===== src/rtl/move_controller.sv =====
// Click-driven move sequencer for the 8x8 board: validates source and destination
// through a shared request/grant memory port, writes destination then clears source.
`timescale 1ns/1ps
module move_controller #(
  parameter int COUNT_W     = 10,
  parameter bit WHITE_FIRST = 1'b1
) (
  input  logic               clk,
  input  logic               rst,
  input  logic               click,
  input  logic [5:0]         square,
  input  logic               square_valid,
  output logic               brd_req,
  input  logic               brd_gnt,
  output logic [5:0]         brd_addr,
  output logic               brd_we,
  output logic [3:0]         brd_wdata,
  input  logic [3:0]         brd_rdata,
  output logic               turn,
  output logic               selected,
  output logic [5:0]         sel_square,
  output logic [3:0]         held_piece,
  output logic               move_done,
  output logic               move_reject,
  output logic [COUNT_W-1:0] move_count
);

  typedef enum logic [3:0] {
    IDLE, RD_SRC, CHK_SRC, HOLD, RD_DST, CHK_DST, WR_DST, WR_SRC, DONE
  } state_t;

  state_t     state_reg;
  logic [5:0] src_reg;
  logic [5:0] dst_reg;
  logic       rd_is_piece;
  logic       rd_is_own;

  // A square holds a piece only when its type field is nonzero.
  assign rd_is_piece = (brd_rdata[2:0] != 3'd0);
  assign rd_is_own   = rd_is_piece && (brd_rdata[3] == turn);

  always_ff @(posedge clk) begin
    if (rst) begin
      state_reg   <= IDLE;
      src_reg     <= '0;
      dst_reg     <= '0;
      brd_req     <= 1'b0;
      brd_addr    <= '0;
      brd_we      <= 1'b0;
      brd_wdata   <= '0;
      turn        <= ~WHITE_FIRST;
      selected    <= 1'b0;
      sel_square  <= '0;
      held_piece  <= '0;
      move_done   <= 1'b0;
      move_reject <= 1'b0;
      move_count  <= '0;
    end else begin
      move_done   <= 1'b0;
      move_reject <= 1'b0;
      case (state_reg)
        IDLE: begin
          if (click && square_valid) begin
            src_reg   <= square;
            brd_req   <= 1'b1;
            brd_we    <= 1'b0;
            brd_addr  <= square;
            state_reg <= RD_SRC;
          end
        end
        RD_SRC: begin
          if (brd_gnt) begin
            brd_req   <= 1'b0;
            state_reg <= CHK_SRC;
          end
        end
        CHK_SRC: begin
          if (rd_is_own) begin
            selected   <= 1'b1;
            sel_square <= src_reg;
            held_piece <= brd_rdata;
            state_reg  <= HOLD;
          end else begin
            move_reject <= 1'b1;
            state_reg   <= IDLE;
          end
        end
        HOLD: begin
          if (click) begin
            if (!square_valid || square == sel_square) begin
              selected  <= 1'b0;
              state_reg <= IDLE;
            end else begin
              dst_reg   <= square;
              brd_req   <= 1'b1;
              brd_we    <= 1'b0;
              brd_addr  <= square;
              state_reg <= RD_DST;
            end
          end
        end
        RD_DST: begin
          if (brd_gnt) begin
            brd_req   <= 1'b0;
            state_reg <= CHK_DST;
          end
        end
        CHK_DST: begin
          if (rd_is_own) begin
            sel_square <= dst_reg;
            held_piece <= brd_rdata;
            state_reg  <= HOLD;
          end else begin
            brd_req   <= 1'b1;
            brd_we    <= 1'b1;
            brd_addr  <= dst_reg;
            brd_wdata <= held_piece;
            state_reg <= WR_DST;
          end
        end
        WR_DST: begin
          // Request stays up: the source clear follows back to back.
          if (brd_gnt) begin
            brd_addr  <= sel_square;
            brd_wdata <= 4'd0;
            state_reg <= WR_SRC;
          end
        end
        WR_SRC: begin
          if (brd_gnt) begin
            brd_req   <= 1'b0;
            brd_we    <= 1'b0;
            move_done <= 1'b1;
            turn      <= ~turn;
            selected  <= 1'b0;
            if (move_count != {COUNT_W{1'b1}})
              move_count <= move_count + 1'b1;
            state_reg <= DONE;
          end
        end
        DONE:    state_reg <= IDLE;
        default: state_reg <= IDLE;
      endcase
    end
  end

endmodule

===== config.mk =====
export PLATFORM = ihp-sg13g2
export DESIGN_NAME = move_controller
export DESIGN_NICKNAME = d
export VERILOG_FILES = /design/src/rtl/move_controller.sv
export SDC_FILE = /design/constraint.sdc
export NUM_CORES = 1
export LEC_CHECK = 0
export BUFFER_PORTS_ARGS = -buffer_cell sg13g2_buf_2
export CORE_MARGIN = 22
export CORE_UTILIZATION = 30
export DETAILED_ROUTE_END_ITERATION = 8
export PLACE_DENSITY = 0.58
export SETUP_SLACK_MARGIN = 0.4
export SLEW_MARGIN = 20
export SYNTH_ARGS = -nofsm -noshare
export SYNTH_HDL_FRONTEND = slang
export SYNTH_SLANG_ARGS = --single-unit

===== constraint.sdc =====
create_clock -name clk -period 1.45 [get_ports clk]
set_clock_uncertainty 0.2 [all_clocks]
set_input_delay 0.145 -clock clk [delete_from_list [all_inputs] [get_ports clk]]
set_output_delay 0.145 -clock clk [all_outputs]
set_load 0.02 [all_outputs]

==> results of run 1 <==
## worst max-delay path: stages, from the launching register on
cell and delay [ns]:
dfrbpq_2 0.22, buf_1 0.08, and2_1 0.11, nand4_1 0.14
o21ai_1 0.20, a221oi_1 0.08, buf_4 0.13, mux2_1 0.14
## what timing repair did
item	CTS	global route
endpoints found under the setup margin	52	55
hold buffers	8	0
setup buffers	27	24
pin swaps	11	36
resized for setup	30	64
hold endpoints to repair	9	0
cloned	0	0
## power by group through the flow
stage	Clock (W)	Sequential, W	Combinational [W]
2_1_floorplan	0	0.00214	0.000349
3_3_place_gp	0	0.00212	0.000519
3_5_place_dp	0	0.00212	0.000520
4_1_cts	0.000636	0.00208	0.000592
5_1_grt	0.000684	0.00209	0.000754
6_report	0.000619	0.00208	0.000703
## cell usage after synthesis
library cell   n  area (sq um)
dfrbpq_1      52          2550
nor2_1        30           218
nand2_1       29           210
a21oi_1       28           254
mux2_1        25           454
nor2b_1       25           227
nor3_1        13           118
xnor2_1       12           174
o21ai_1       11          99.8
a22oi_1        9          97.6
nand4_1        8          87.1
inv_1          7          38.1
buf_1          6          43.5
nand3_1        6          54.4
or2_1          5          45.4
xor2_1         5          72.6
buf_2          4          36.3
buf_4          4          58.1
nor4_1         4          43.5
and2_1         3          27.2
buf_8          3          70.8
nand2b_1       3          27.2
a21o_1         2          25.4
a221oi_1       2          29.0
and4_1         2          29.0
nor2_2         2          21.8
nor4_2         2          43.5
or3_1          2          25.4
and3_1         1          12.7
buf_16         1          45.4
nand2b_2       1          14.5
nor3_2         1          16.3
tiehi          1          7.26
## worst paths after layout
check                  to  slack [ns]         start  cells after the start
max           brd_addr[2]        0.01  state_reg[1]                      7
min          state_reg[2]        0.02           rst                      3
max reg2reg   brd_addr[2]        0.01  state_reg[1]                      7
min reg2reg        brd_we        0.09        brd_we                      2
## through the flow
| stage | util (%) | power [W] | hold slack, ns |
|---|---|---|---|
| finish | 44.3 | 0.00341 | 0.0219 |
| floorplan | - | 0.00249 | 0.0549 |
| global route | 44.3 | 0.00352 | 0.0120 |
| detailed placement | 37.2 | 0.00264 | 0.0820 |
| CTS | 41.0 | 0.00331 | 0.00449 |
| global placement | 37.2 | 0.00264 | 0.0794 |
## routing by layer
metal / track usage (%) / vias up
Metal1: - / 1463
Metal2: 13.5 / 1247
Metal3: 8.04 / 73
Metal4: 0 / 0
Metal5: 0 / -
## cell families after synthesis
| kind of cell | after synthesis | synth area share (%) |
|---|---|---|
| simple gates | 137 | 23.2 |
| compound gates | 52 | 9.59 |
| flops | 52 | 48.3 |
| mux | 25 | 8.60 |
| buf+inv | 25 | 5.54 |
| xor+xnor | 17 | 4.68 |
| other cells | 1 | 0.138 |
## final cells by class
class / count / area, sq um / area share (%)
sequential: 52 / 2570 / 34.1
clock buffer: 12 / 152 / 2.02
timing repair buffer: 156 / 1690 / 22.4
multi-input combinational: 231 / 2700 / 35.8
inverter: 7 / 38.1 / 0.505
tie: 52 / 377 / 5.00
clock inverter: 4 / 21.8 / 0.288
==> summary.txt, run 1 <==
Logic synthesis
  – Yosys cell types: 33
  – YS warnings: 1
  – Seq cells post-synth: 52
  – Synth Instances: 309
  – Post-synthesis sequential area ratio: 48.3%
  – Syn Area/Cell: between 15 and 20 sq um
  – Post-Syn Area: between 5000 and 6000 sq um

Floorplan
  – Initial Util: 31.0%
  – Die ar.: approximately 31000 sq um
  – Die X: 177 um
  – Tapcells: 0
  – Core Area: 17000 sq um
  – Row count: 34
  – Die H: 177 um
  – IO Pins: 51

Drt
  – DRT iter0 DRCs: 155
  – Routed wl Metal3: 5.06 mm
  – Top sig layer: Metal4
  – Post-route DRC: 0
  – Total number of vias: 2783
  – Metal2 wire length: 7.12 mm
  – Number of nets with antenna violations after routing: 0
  – Drt wl/cell: 24.3 um
  – Vias/cell: 5.41
  – TritonRoute pass-1 iters: 4
  – WL Metal4: 294 um
  – Routed WL: 12.5 mm

Global route
  – First-pass GRT wire length: 18.4 mm
  – Total gr overflow: 0
  – GR Util All Layers: 5.22%
  – Number of global-route vias before repair: 2805
  – Antenna violations before repair: 0
  – Pin count of the biggest net entering global routing: 9

Finish
  – Most frequent cells in the layout: buf_2, buf_1, tiehi
  – ANT cells: 0
  – Non-filler cells, final: between 500 and 600
  – Nets@finish: 524
  – Reg with most FFs: move_count
  – Max reg flops: 10
  – Commonest non-fill, non-tap cell in the layout: buf_2
  – Fraction of layout cells with a size suffix above 1: ~34%
  – Area Overhead vs Synth: 43.1%
  – Fill count: around 1.1k
  – Design Area, Final: 7550 sq um

Timing
  – Fmax achieved: 695 MHz
  – Final setup viols: 0
  – Final worst setup slack: around 0.012 ns
  – Max-slew violations: 0
  – Setup_tns: 0 ns
  – Slew @ Worst Pin: approximately 0.21 ns
  – Min Tclk post-route: 1.44 ns
  – RSZ-0062 raised after global routing: true
  – Tcrit/Tclk final: 99.2%
  – Worst slew margin: 91.5%
  – Max-fanout violation count: 0
  – Final Hold Vio Count: 0

Clock network
  – Worst-path clk slew: around 0.060 ns
  – CTS root buffer: buf_4
  – TritonCTS Sinks: 52
  – CTS Buf Count: 9
  – Clock buffer depth: 2
  – CTS tree: built
  – Clock Latency Late Sink: 0.25 ns
  – CTS H-Tree Depth: 3

Pwr
  – Comb pwr share: 20.6%
  – Internal power: 0.00268 W
  – Switching share of power: a little over a fifth
  – Sw power: 0.000723 W
  – Seq pwr share: about 61%
  – Leak pwr: 629 nW
  – VDD IR max: 4120 uV
  – Clock share of power: 18.2%
  – PD cells: between 400 and 500 nW/um^2

Setup path
  – Worst EP arrival: 1.36 ns
  – CP endpoint kind: flop
  – Largest fanout on the critical path: 6
  – Setup CP Type: flop to flop
  – CP required: approximately 1.4 ns
  – CP startpoint kind: flop

Place
  – Post-Place Cells: ~440
  – HPWL after detailed placement: between 8 and 9 mm
  – Setup WS pre-CTS: 0.0156 ns
  – Gpl congestion: 0.512
  – Dpl cell area: between 6000 and 7000 sq um
  – IO Port Bufs: 50

Outcome
  – Outcome: finished, final reports clean

Min path
  – Hold Crit Class: input pin to flop

Flow run
  – Max-cap violations: 0
Note: power is estimated with default switching activity, not from simulation.
==> inputs of run 2 (changes only) <==
--- a/config.mk
+++ b/config.mk
@@ -8,6 +8,7 @@
 export BUFFER_PORTS_ARGS = -buffer_cell sg13g2_buf_2
 export CORE_MARGIN = 22
 export CORE_UTILIZATION = 30
+export CTS_BUF_LIST = sg13g2_buf_16
 export DETAILED_ROUTE_END_ITERATION = 8
 export PLACE_DENSITY = 0.58
 export SETUP_SLACK_MARGIN = 0.4
==> summary.txt, run 2 (synthesis gave the netlist of run 1 again) <==
Clock network
  – CTS H-Tree Depth: 3 (unchanged)
  – CTS tree: built (unchanged)
  – Worst-path clk slew: 0.02 ns (was 0.06 ns)
  – Clock Latency Late Sink: 0.17 ns (was 0.25 ns)
  – TritonCTS Sinks: 52 (unchanged)
  – CTS Buf Count: 9 (unchanged)
  – Clock buffer depth: 2 (unchanged)
  – CTS root buffer: buf_16 (was buf_4)

Pwr
  – Final Power: 0.00419 W (was 0.00341 W)
  – Leak pwr: 626 nW (was 629 nW)
  – PD cells: 538 nW/um^2 (was 451 nW/um^2)
  – VDD IR max: 5440 uV (was 4120 uV)

Timing
  – Max-fanout violation count: 0 (unchanged)
  – Final Hold Vio Count: 0 (unchanged)
  – Setup_tns: 0 ns (unchanged)
  – RSZ-0062 raised after global routing: true (unchanged)
  – Slew @ Worst Pin: 0.250 ns (was 0.212 ns)
  – Hold WS: 0.0630 ns (was 0.0219 ns)
  – Final setup viols: 0 (unchanged)
  – Min Tclk post-route: 1.44 ns (about the same)
  – Max-slew violations: 0 (unchanged)
  – Tcrit/Tclk final: 99.2% (about the same)
  – Worst slew margin: 90.0% (was 91.5%)
  – Fmax achieved: 695 MHz (about the same)

Drt
  – Metal2 wire length: 6.91 mm (was 7.12 mm)
  – Vias/cell: 5.46 (was 5.41)
  – Total number of vias: 2774 (was 2783)
  – Routed wl Metal3: 5.06 mm (about the same)
  – TritonRoute pass-1 iters: 4 (unchanged)
  – Routed WL: 12.4 mm (was 12.5 mm)
  – DRT iter0 DRCs: 205 (was 155)
  – Post-route DRC: 0 (unchanged)
  – Drt wl/cell: 24.3 um (about the same)
  – WL Metal4: 383 um (was 294 um)
  – Number of nets with antenna violations after routing: 0 (unchanged)

Setup path
  – CP endpoint kind: flop (unchanged)
  – CP startpoint kind: flop (unchanged)
  – CP required: 1.30 ns (was 1.37 ns)
  – Worst r2r src: state_reg[0] (was state_reg[1])
  – Largest fanout on the critical path: 5 (was 6)
  – CP cell instances: buf_8, and2_1, nand4_1, o21ai_1, buf_1, buf_2, nor4_2, mux2_1 (was buf_1, and2_1, nand4_1, o21ai_1, a221oi_1, buf_4, mux2_1)
  – Setup CP Type: flop to flop (unchanged)
  – Worst EP arrival: 1.29 ns (was 1.36 ns)
  – Slowest stage delay, CP: 0.22 ns (about the same)
  – CP max stage cell: dfrbpq_2 (unchanged)
  – Worst reg2reg setup slack: 0.01 ns (about the same)
  – RR Endpoint: brd_req (was brd_addr[2])
  – Critical path origin: state_reg[0] (was state_reg[1])
  – Worst Reg-to-Reg Cells: 8 (was 7)
  – Worst Setup EP: brd_req (was brd_addr[2])

Finish
  – Max reg flops: 10 (unchanged)
  – Nets@finish: 518 (was 524)
  – ANT cells: 0 (unchanged)
  – Reg with most FFs: move_count (unchanged)
  – Sequential Area: 2570 sq um (unchanged)
  – Non-filler cells, final: 508 (was 514)
  – Fraction of layout cells with a size suffix above 1: 35.0% (was 33.7%)
  – Design Area, Final: 7780 sq um (was 7550 sq um)
  – Commonest non-fill, non-tap cell in the layout: buf_2 (unchanged)
  – Area Overhead vs Synth: 47.4% (was 43.1%)
  – Fill count: 1040 (was 1068)
  – Multi-input logic area: 2730 sq um (was 2700 sq um)
  – Most frequent cells in the layout: buf_2, buf_1, tiehi (unchanged)

Min path
  – HP Start: rst (unchanged)
  – Hold Crit Class: input pin to flop (unchanged)

Floorplan
  – Initial Util: 31.0% (unchanged)
  – Die ar.: 31200 sq um (unchanged)
  – Tapcells: 0 (unchanged)
  – IO Pins: 51 (unchanged)
  – Core Area: 17000 sq um (unchanged)
  – Die H: 177 um (unchanged)
  – Die X: 177 um (unchanged)
  – Row count: 34 (unchanged)

Place
  – HPWL after detailed placement: 8.71 mm (unchanged)
  – IO Port Bufs: 50 (unchanged)
  – Dpl cell area: 6340 sq um (unchanged)
  – Post-Place Cells: 439 (unchanged)
  – Gpl congestion: 0.512 (unchanged)

Flow run
  – Max-cap violations: 0 (unchanged)

Outcome
  – Outcome: finished, final reports clean (unchanged)

Global route
  – Total gr overflow: 0 (unchanged)
  – Antenna violations before repair: 0 (unchanged)
  – Pin count of the biggest net entering global routing: 9 (unchanged)
  – Number of global-route vias before repair: 2827 (was 2805)
  – GR Util All Layers: 5.32% (was 5.22%)
  – First-pass GRT wire length: 18.8 mm (was 18.4 mm)
-- run 2: cell count changes in the layout (fill, tap and decap cells not counted), moves of 2 or more --
cell,change
buf_1,-2
a21oi_1,-2
buf_2,-3
dlygate4sd3_1,-4
inv_1,+2
nor2_1,-5
nor2_2,+5
buf_16,+9
buf_4,-10
a21oi_2,+2
-- run 2: repair_timing --
action                     4_1_cts  5_1_grt
pin swaps                       35       32
hold endpoints to repair         4        0
setup buffers                   31       18
setup endpoints to repair       52       52
resized for setup               49       50
hold buffers                     4        0
-- run 2: through the flow --
step	util, %	setup WS (ns)
floorplan	-	0.167
global route	45.7	-0.0575
CTS	43.3	0.0908
global placement	37.2	0.0349
finish	45.7	0.0118
detailed placement	37.2	0.0156
-- run 2: how the worst min path moves through the flow --
stage,to,slack [ns],depth (start not counted)
6_report,brd_addr[5],0.06,3
5_1_grt,brd_addr[5],0.08,3
3_5_place_dp,brd_we,0.08,2
4_1_cts,brd_addr[5],0.06,3
2_1_floorplan,held_piece[0],0.05,2
3_3_place_gp,brd_we,0.08,2
-- run 2: where the power goes --
part | switching (W) | internal, W
sequential | 0.0000383 | 0.00206
combinational | 0.000328 | 0.000374
clock | 0.000464 | 0.000917
total | 0.000831 | 0.00336
-- run 2: worst max-delay path, delay by kind of cell, from the launching register on --
family | cells | cell delay [ns]
simple gates | 3 | 0.28
buf+inv | 3 | 0.31
compound gates | 1 | 0.18
flops | 1 | 0.22
mux | 1 | 0.13
-- run 2: layout make-up --
class | count | area share (%)
multi-input cells | 231 | 35.0
clock buffers | 9 | 5.25
tie cells | 52 | 4.85
repair buffers | 150 | 20.7
clock inverters | 7 | 0.490
inverters | 7 | 0.560
flip-flops and latches | 52 | 33.1
-- run 2: routing by layer --
layer   vias up  track usage [%]  part of all wire [%]
Metal3       79             8.00                    41
Metal5        -                0                     0
Metal4        0                0                   3.1
Metal1     1459                -                     -
Metal2     1236             14.0                    56
==> inputs of run 3 (changes only) <==
==> constraint.sdc (replaced) <==
create_clock -name clk -period 1.8 [get_ports clk]
set_clock_uncertainty 0.2 [all_clocks]
set_input_delay 0.18 -clock clk [delete_from_list [all_inputs] [get_ports clk]]
set_output_delay 0.18 -clock clk [all_outputs]
set_load 0.02 [all_outputs]
==> summary.txt, run 3 (synthesis gave the netlist of run 1 again) <==
Setup path
  – Setup CP Type: flop to flop (unchanged)
  – Worst EP arrival: 1.22 ns (was 1.29 ns)
  – CP required: 1.64 ns (was 1.30 ns)
  – CP endpoint kind: flop (unchanged)
  – Largest fanout on the critical path: 4 (was 5)
  – Worst Reg-to-Reg Cells: 7 (was 8)
  – CP startpoint kind: flop (unchanged)

Global route
  – Number of global-route vias before repair: 2601 (was 2827)
  – GR Util All Layers: 4.99% (was 5.32%)
  – Pin count of the biggest net entering global routing: 9 (unchanged)
  – First-pass GRT wire length: 17.5 mm (was 18.8 mm)
  – Total gr overflow: 0 (unchanged)
  – Antenna violations before repair: 0 (unchanged)

Pwr
  – Internal power: 0.00264 W (was 0.00336 W)
  – Leak pwr: 659 nW (was 626 nW)
  – Seq pwr share: 52.2% (was 50.2%)
  – Comb pwr share: 14.5% (was 16.8%)
  – Final Power: 0.00324 W (was 0.00419 W)
  – Clock share of power: 33.3% (was 33.0%)
  – Sw power: 0.000603 W (was 0.000831 W)
  – VDD IR max: 6650 uV (was 5440 uV)
  – Switching share of power: 18.6% (was 19.8%)
  – PD cells: 458 nW/um^2 (was 538 nW/um^2)

Timing
  – Tcrit/Tclk final: 76.9% (was 99.2%)
  – Final setup viols: 0 (unchanged)
  – Max-fanout violation count: 0 (unchanged)
  – Worst slew margin: 87.4% (was 90.0%)
  – Min Tclk post-route: 1.38 ns (was 1.44 ns)
  – RSZ-0062 raised after global routing: true (unchanged)
  – Setup_tns: 0 ns (unchanged)
  – Final Hold Vio Count: 0 (unchanged)
  – Hold WS: 0.0176 ns (was 0.0630 ns)
  – Fmax achieved: 723 MHz (was 695 MHz)
  – Max-slew violations: 0 (unchanged)
  – Final worst setup slack: 0.416 ns (was 0.0118 ns)
  – Slew @ Worst Pin: 0.317 ns (was 0.250 ns)

Floorplan
  – Die X: 177 um (unchanged)
  – Tapcells: 0 (unchanged)
  – Initial Util: 31.0% (unchanged)
  – Core Area: 17000 sq um (unchanged)
  – Die H: 177 um (unchanged)
  – Row count: 34 (unchanged)
  – Die ar.: 31200 sq um (unchanged)
  – IO Pins: 51 (unchanged)

Drt
  – Routed WL: 11.3 mm (was 12.4 mm)
  – Total number of vias: 2599 (was 2774)
  – Post-route DRC: 0 (unchanged)
  – Number of nets with antenna violations after routing: 0 (unchanged)
  – Drt wl/cell: 24.2 um (was 24.3 um)
  – DRT iter0 DRCs: 128 (was 205)
  – WL Metal4: 424 um (was 383 um)
  – Vias/cell: 5.55 (was 5.46)
  – Routed wl Metal3: 4.75 mm (was 5.06 mm)
  – Top sig layer: Metal4 (unchanged)
  – TritonRoute pass-1 iters: 4 (unchanged)
  – Metal2 wire length: 6.17 mm (was 6.91 mm)

Flow run
  – Max-cap violations: 0 (unchanged)

Place
  – HPWL after detailed placement: 8.51 mm (was 8.71 mm)
  – IO Port Bufs: 50 (unchanged)
  – Setup WS pre-CTS: 0.0806 ns (was 0.0156 ns)
  – Gpl congestion: 0.511 (was 0.512)

Clock network
  – Clock Latency Late Sink: 0.16 ns (was 0.17 ns)
  – Worst-path clk slew: 0.02 ns (about the same)
  – CTS Buf Count: 9 (unchanged)
  – CTS tree: built (unchanged)
  – Clock buffer depth: 2 (unchanged)
  – TritonCTS Sinks: 52 (unchanged)
  – CTS H-Tree Depth: 3 (unchanged)
  – CTS root buffer: buf_16 (unchanged)

Min path
  – WHS Path Cells: 3 (unchanged)
  – Hold Crit Class: input pin to flop (unchanged)

Finish
  – Fraction of layout cells with a size suffix above 1: 26.3% (was 35.0%)
  – Commonest non-fill, non-tap cell in the layout: buf_2 (unchanged)
  – Area Overhead vs Synth: 34.0% (was 47.4%)
  – Nets@finish: 481 (was 518)
  – Most frequent cells in the layout: buf_2, tiehi, dfrbpq_1 (was buf_2, buf_1, tiehi)
  – Reg with most FFs: move_count (unchanged)
  – ANT cells: 0 (unchanged)
  – Max reg flops: 10 (unchanged)

Outcome
  – Outcome: finished, final reports clean (unchanged)
## run 3: cell count changes in the layout (fill, tap and decap cells not counted), sizes merged
cell | previous run | this run
dlygate4sd3 | 4 | 3
inv | 14 | 11
buf | 155 | 119
## run 3: worst max-delay path, cell delays in order (launching register included)
cell and delay [ns]:
dfrbpq_2 0.19, xnor2_1 0.09, nand4_1 0.13, buf_4 0.11
o21ai_1 0.14, buf_2 0.15, mux2_1 0.17, nor2b_1 0.07
## run 3: layer usage
layer	vias up	track usage, %
Metal1	1375	-
Metal2	1166	13.1
Metal3	58	7.45
Metal4	0	0.117
Metal5	-	0
## run 3: metrics by stage
step | instances | utilization (%) | cell area (sq um)
after floorplan | 360 | - | 5640
after global placement | 422 | 35.8 | 6100
after detailed placement | 422 | 35.8 | 6100
after CTS | 456 | 39.8 | 6780
after global routing | 468 | 41.5 | 7070
final | 468 | 41.5 | 7070
## run 3: power by group through the flow
stage               Sequential (W)  Combinational (W)  Clock (W)
CTS                        0.00169           0.000438    0.00110
global route               0.00170           0.000514    0.00115
global placement           0.00170           0.000400          0
detailed placement         0.00170           0.000402          0
floorplan                  0.00172           0.000269          0
finish                     0.00169           0.000470    0.00108
## run 3: worst paths after layout
check           startpoint  slack, ns            end
max          sel_square[1]       0.42     dst_reg[3]
min           brd_rdata[3]       0.02  held_piece[3]
max reg2reg  sel_square[1]       0.42     dst_reg[3]
min reg2reg         brd_we       0.09         brd_we
## run 3: what timing repair did
| item | 4_1_cts | 5_1_grt |
|---|---|---|
| setup buffers | 18 | 12 |
| pin swaps | 12 | 12 |
| endpoints found under the setup margin | 38 | 47 |
| hold buffers | 3 | 0 |
| endpoints found under the hold margin | 3 | 0 |
| resized for setup | 14 | 42 |
## run 3: final cells by class
cell class,instances,area [sq um]
clock inverter,4,21.8
inverter,7,39.9
tie,52,377
clock buffer,9,408
sequential,52,2560
timing repair buffer,113,1120
fill,1065,9960
multi-input combinational,231,2540
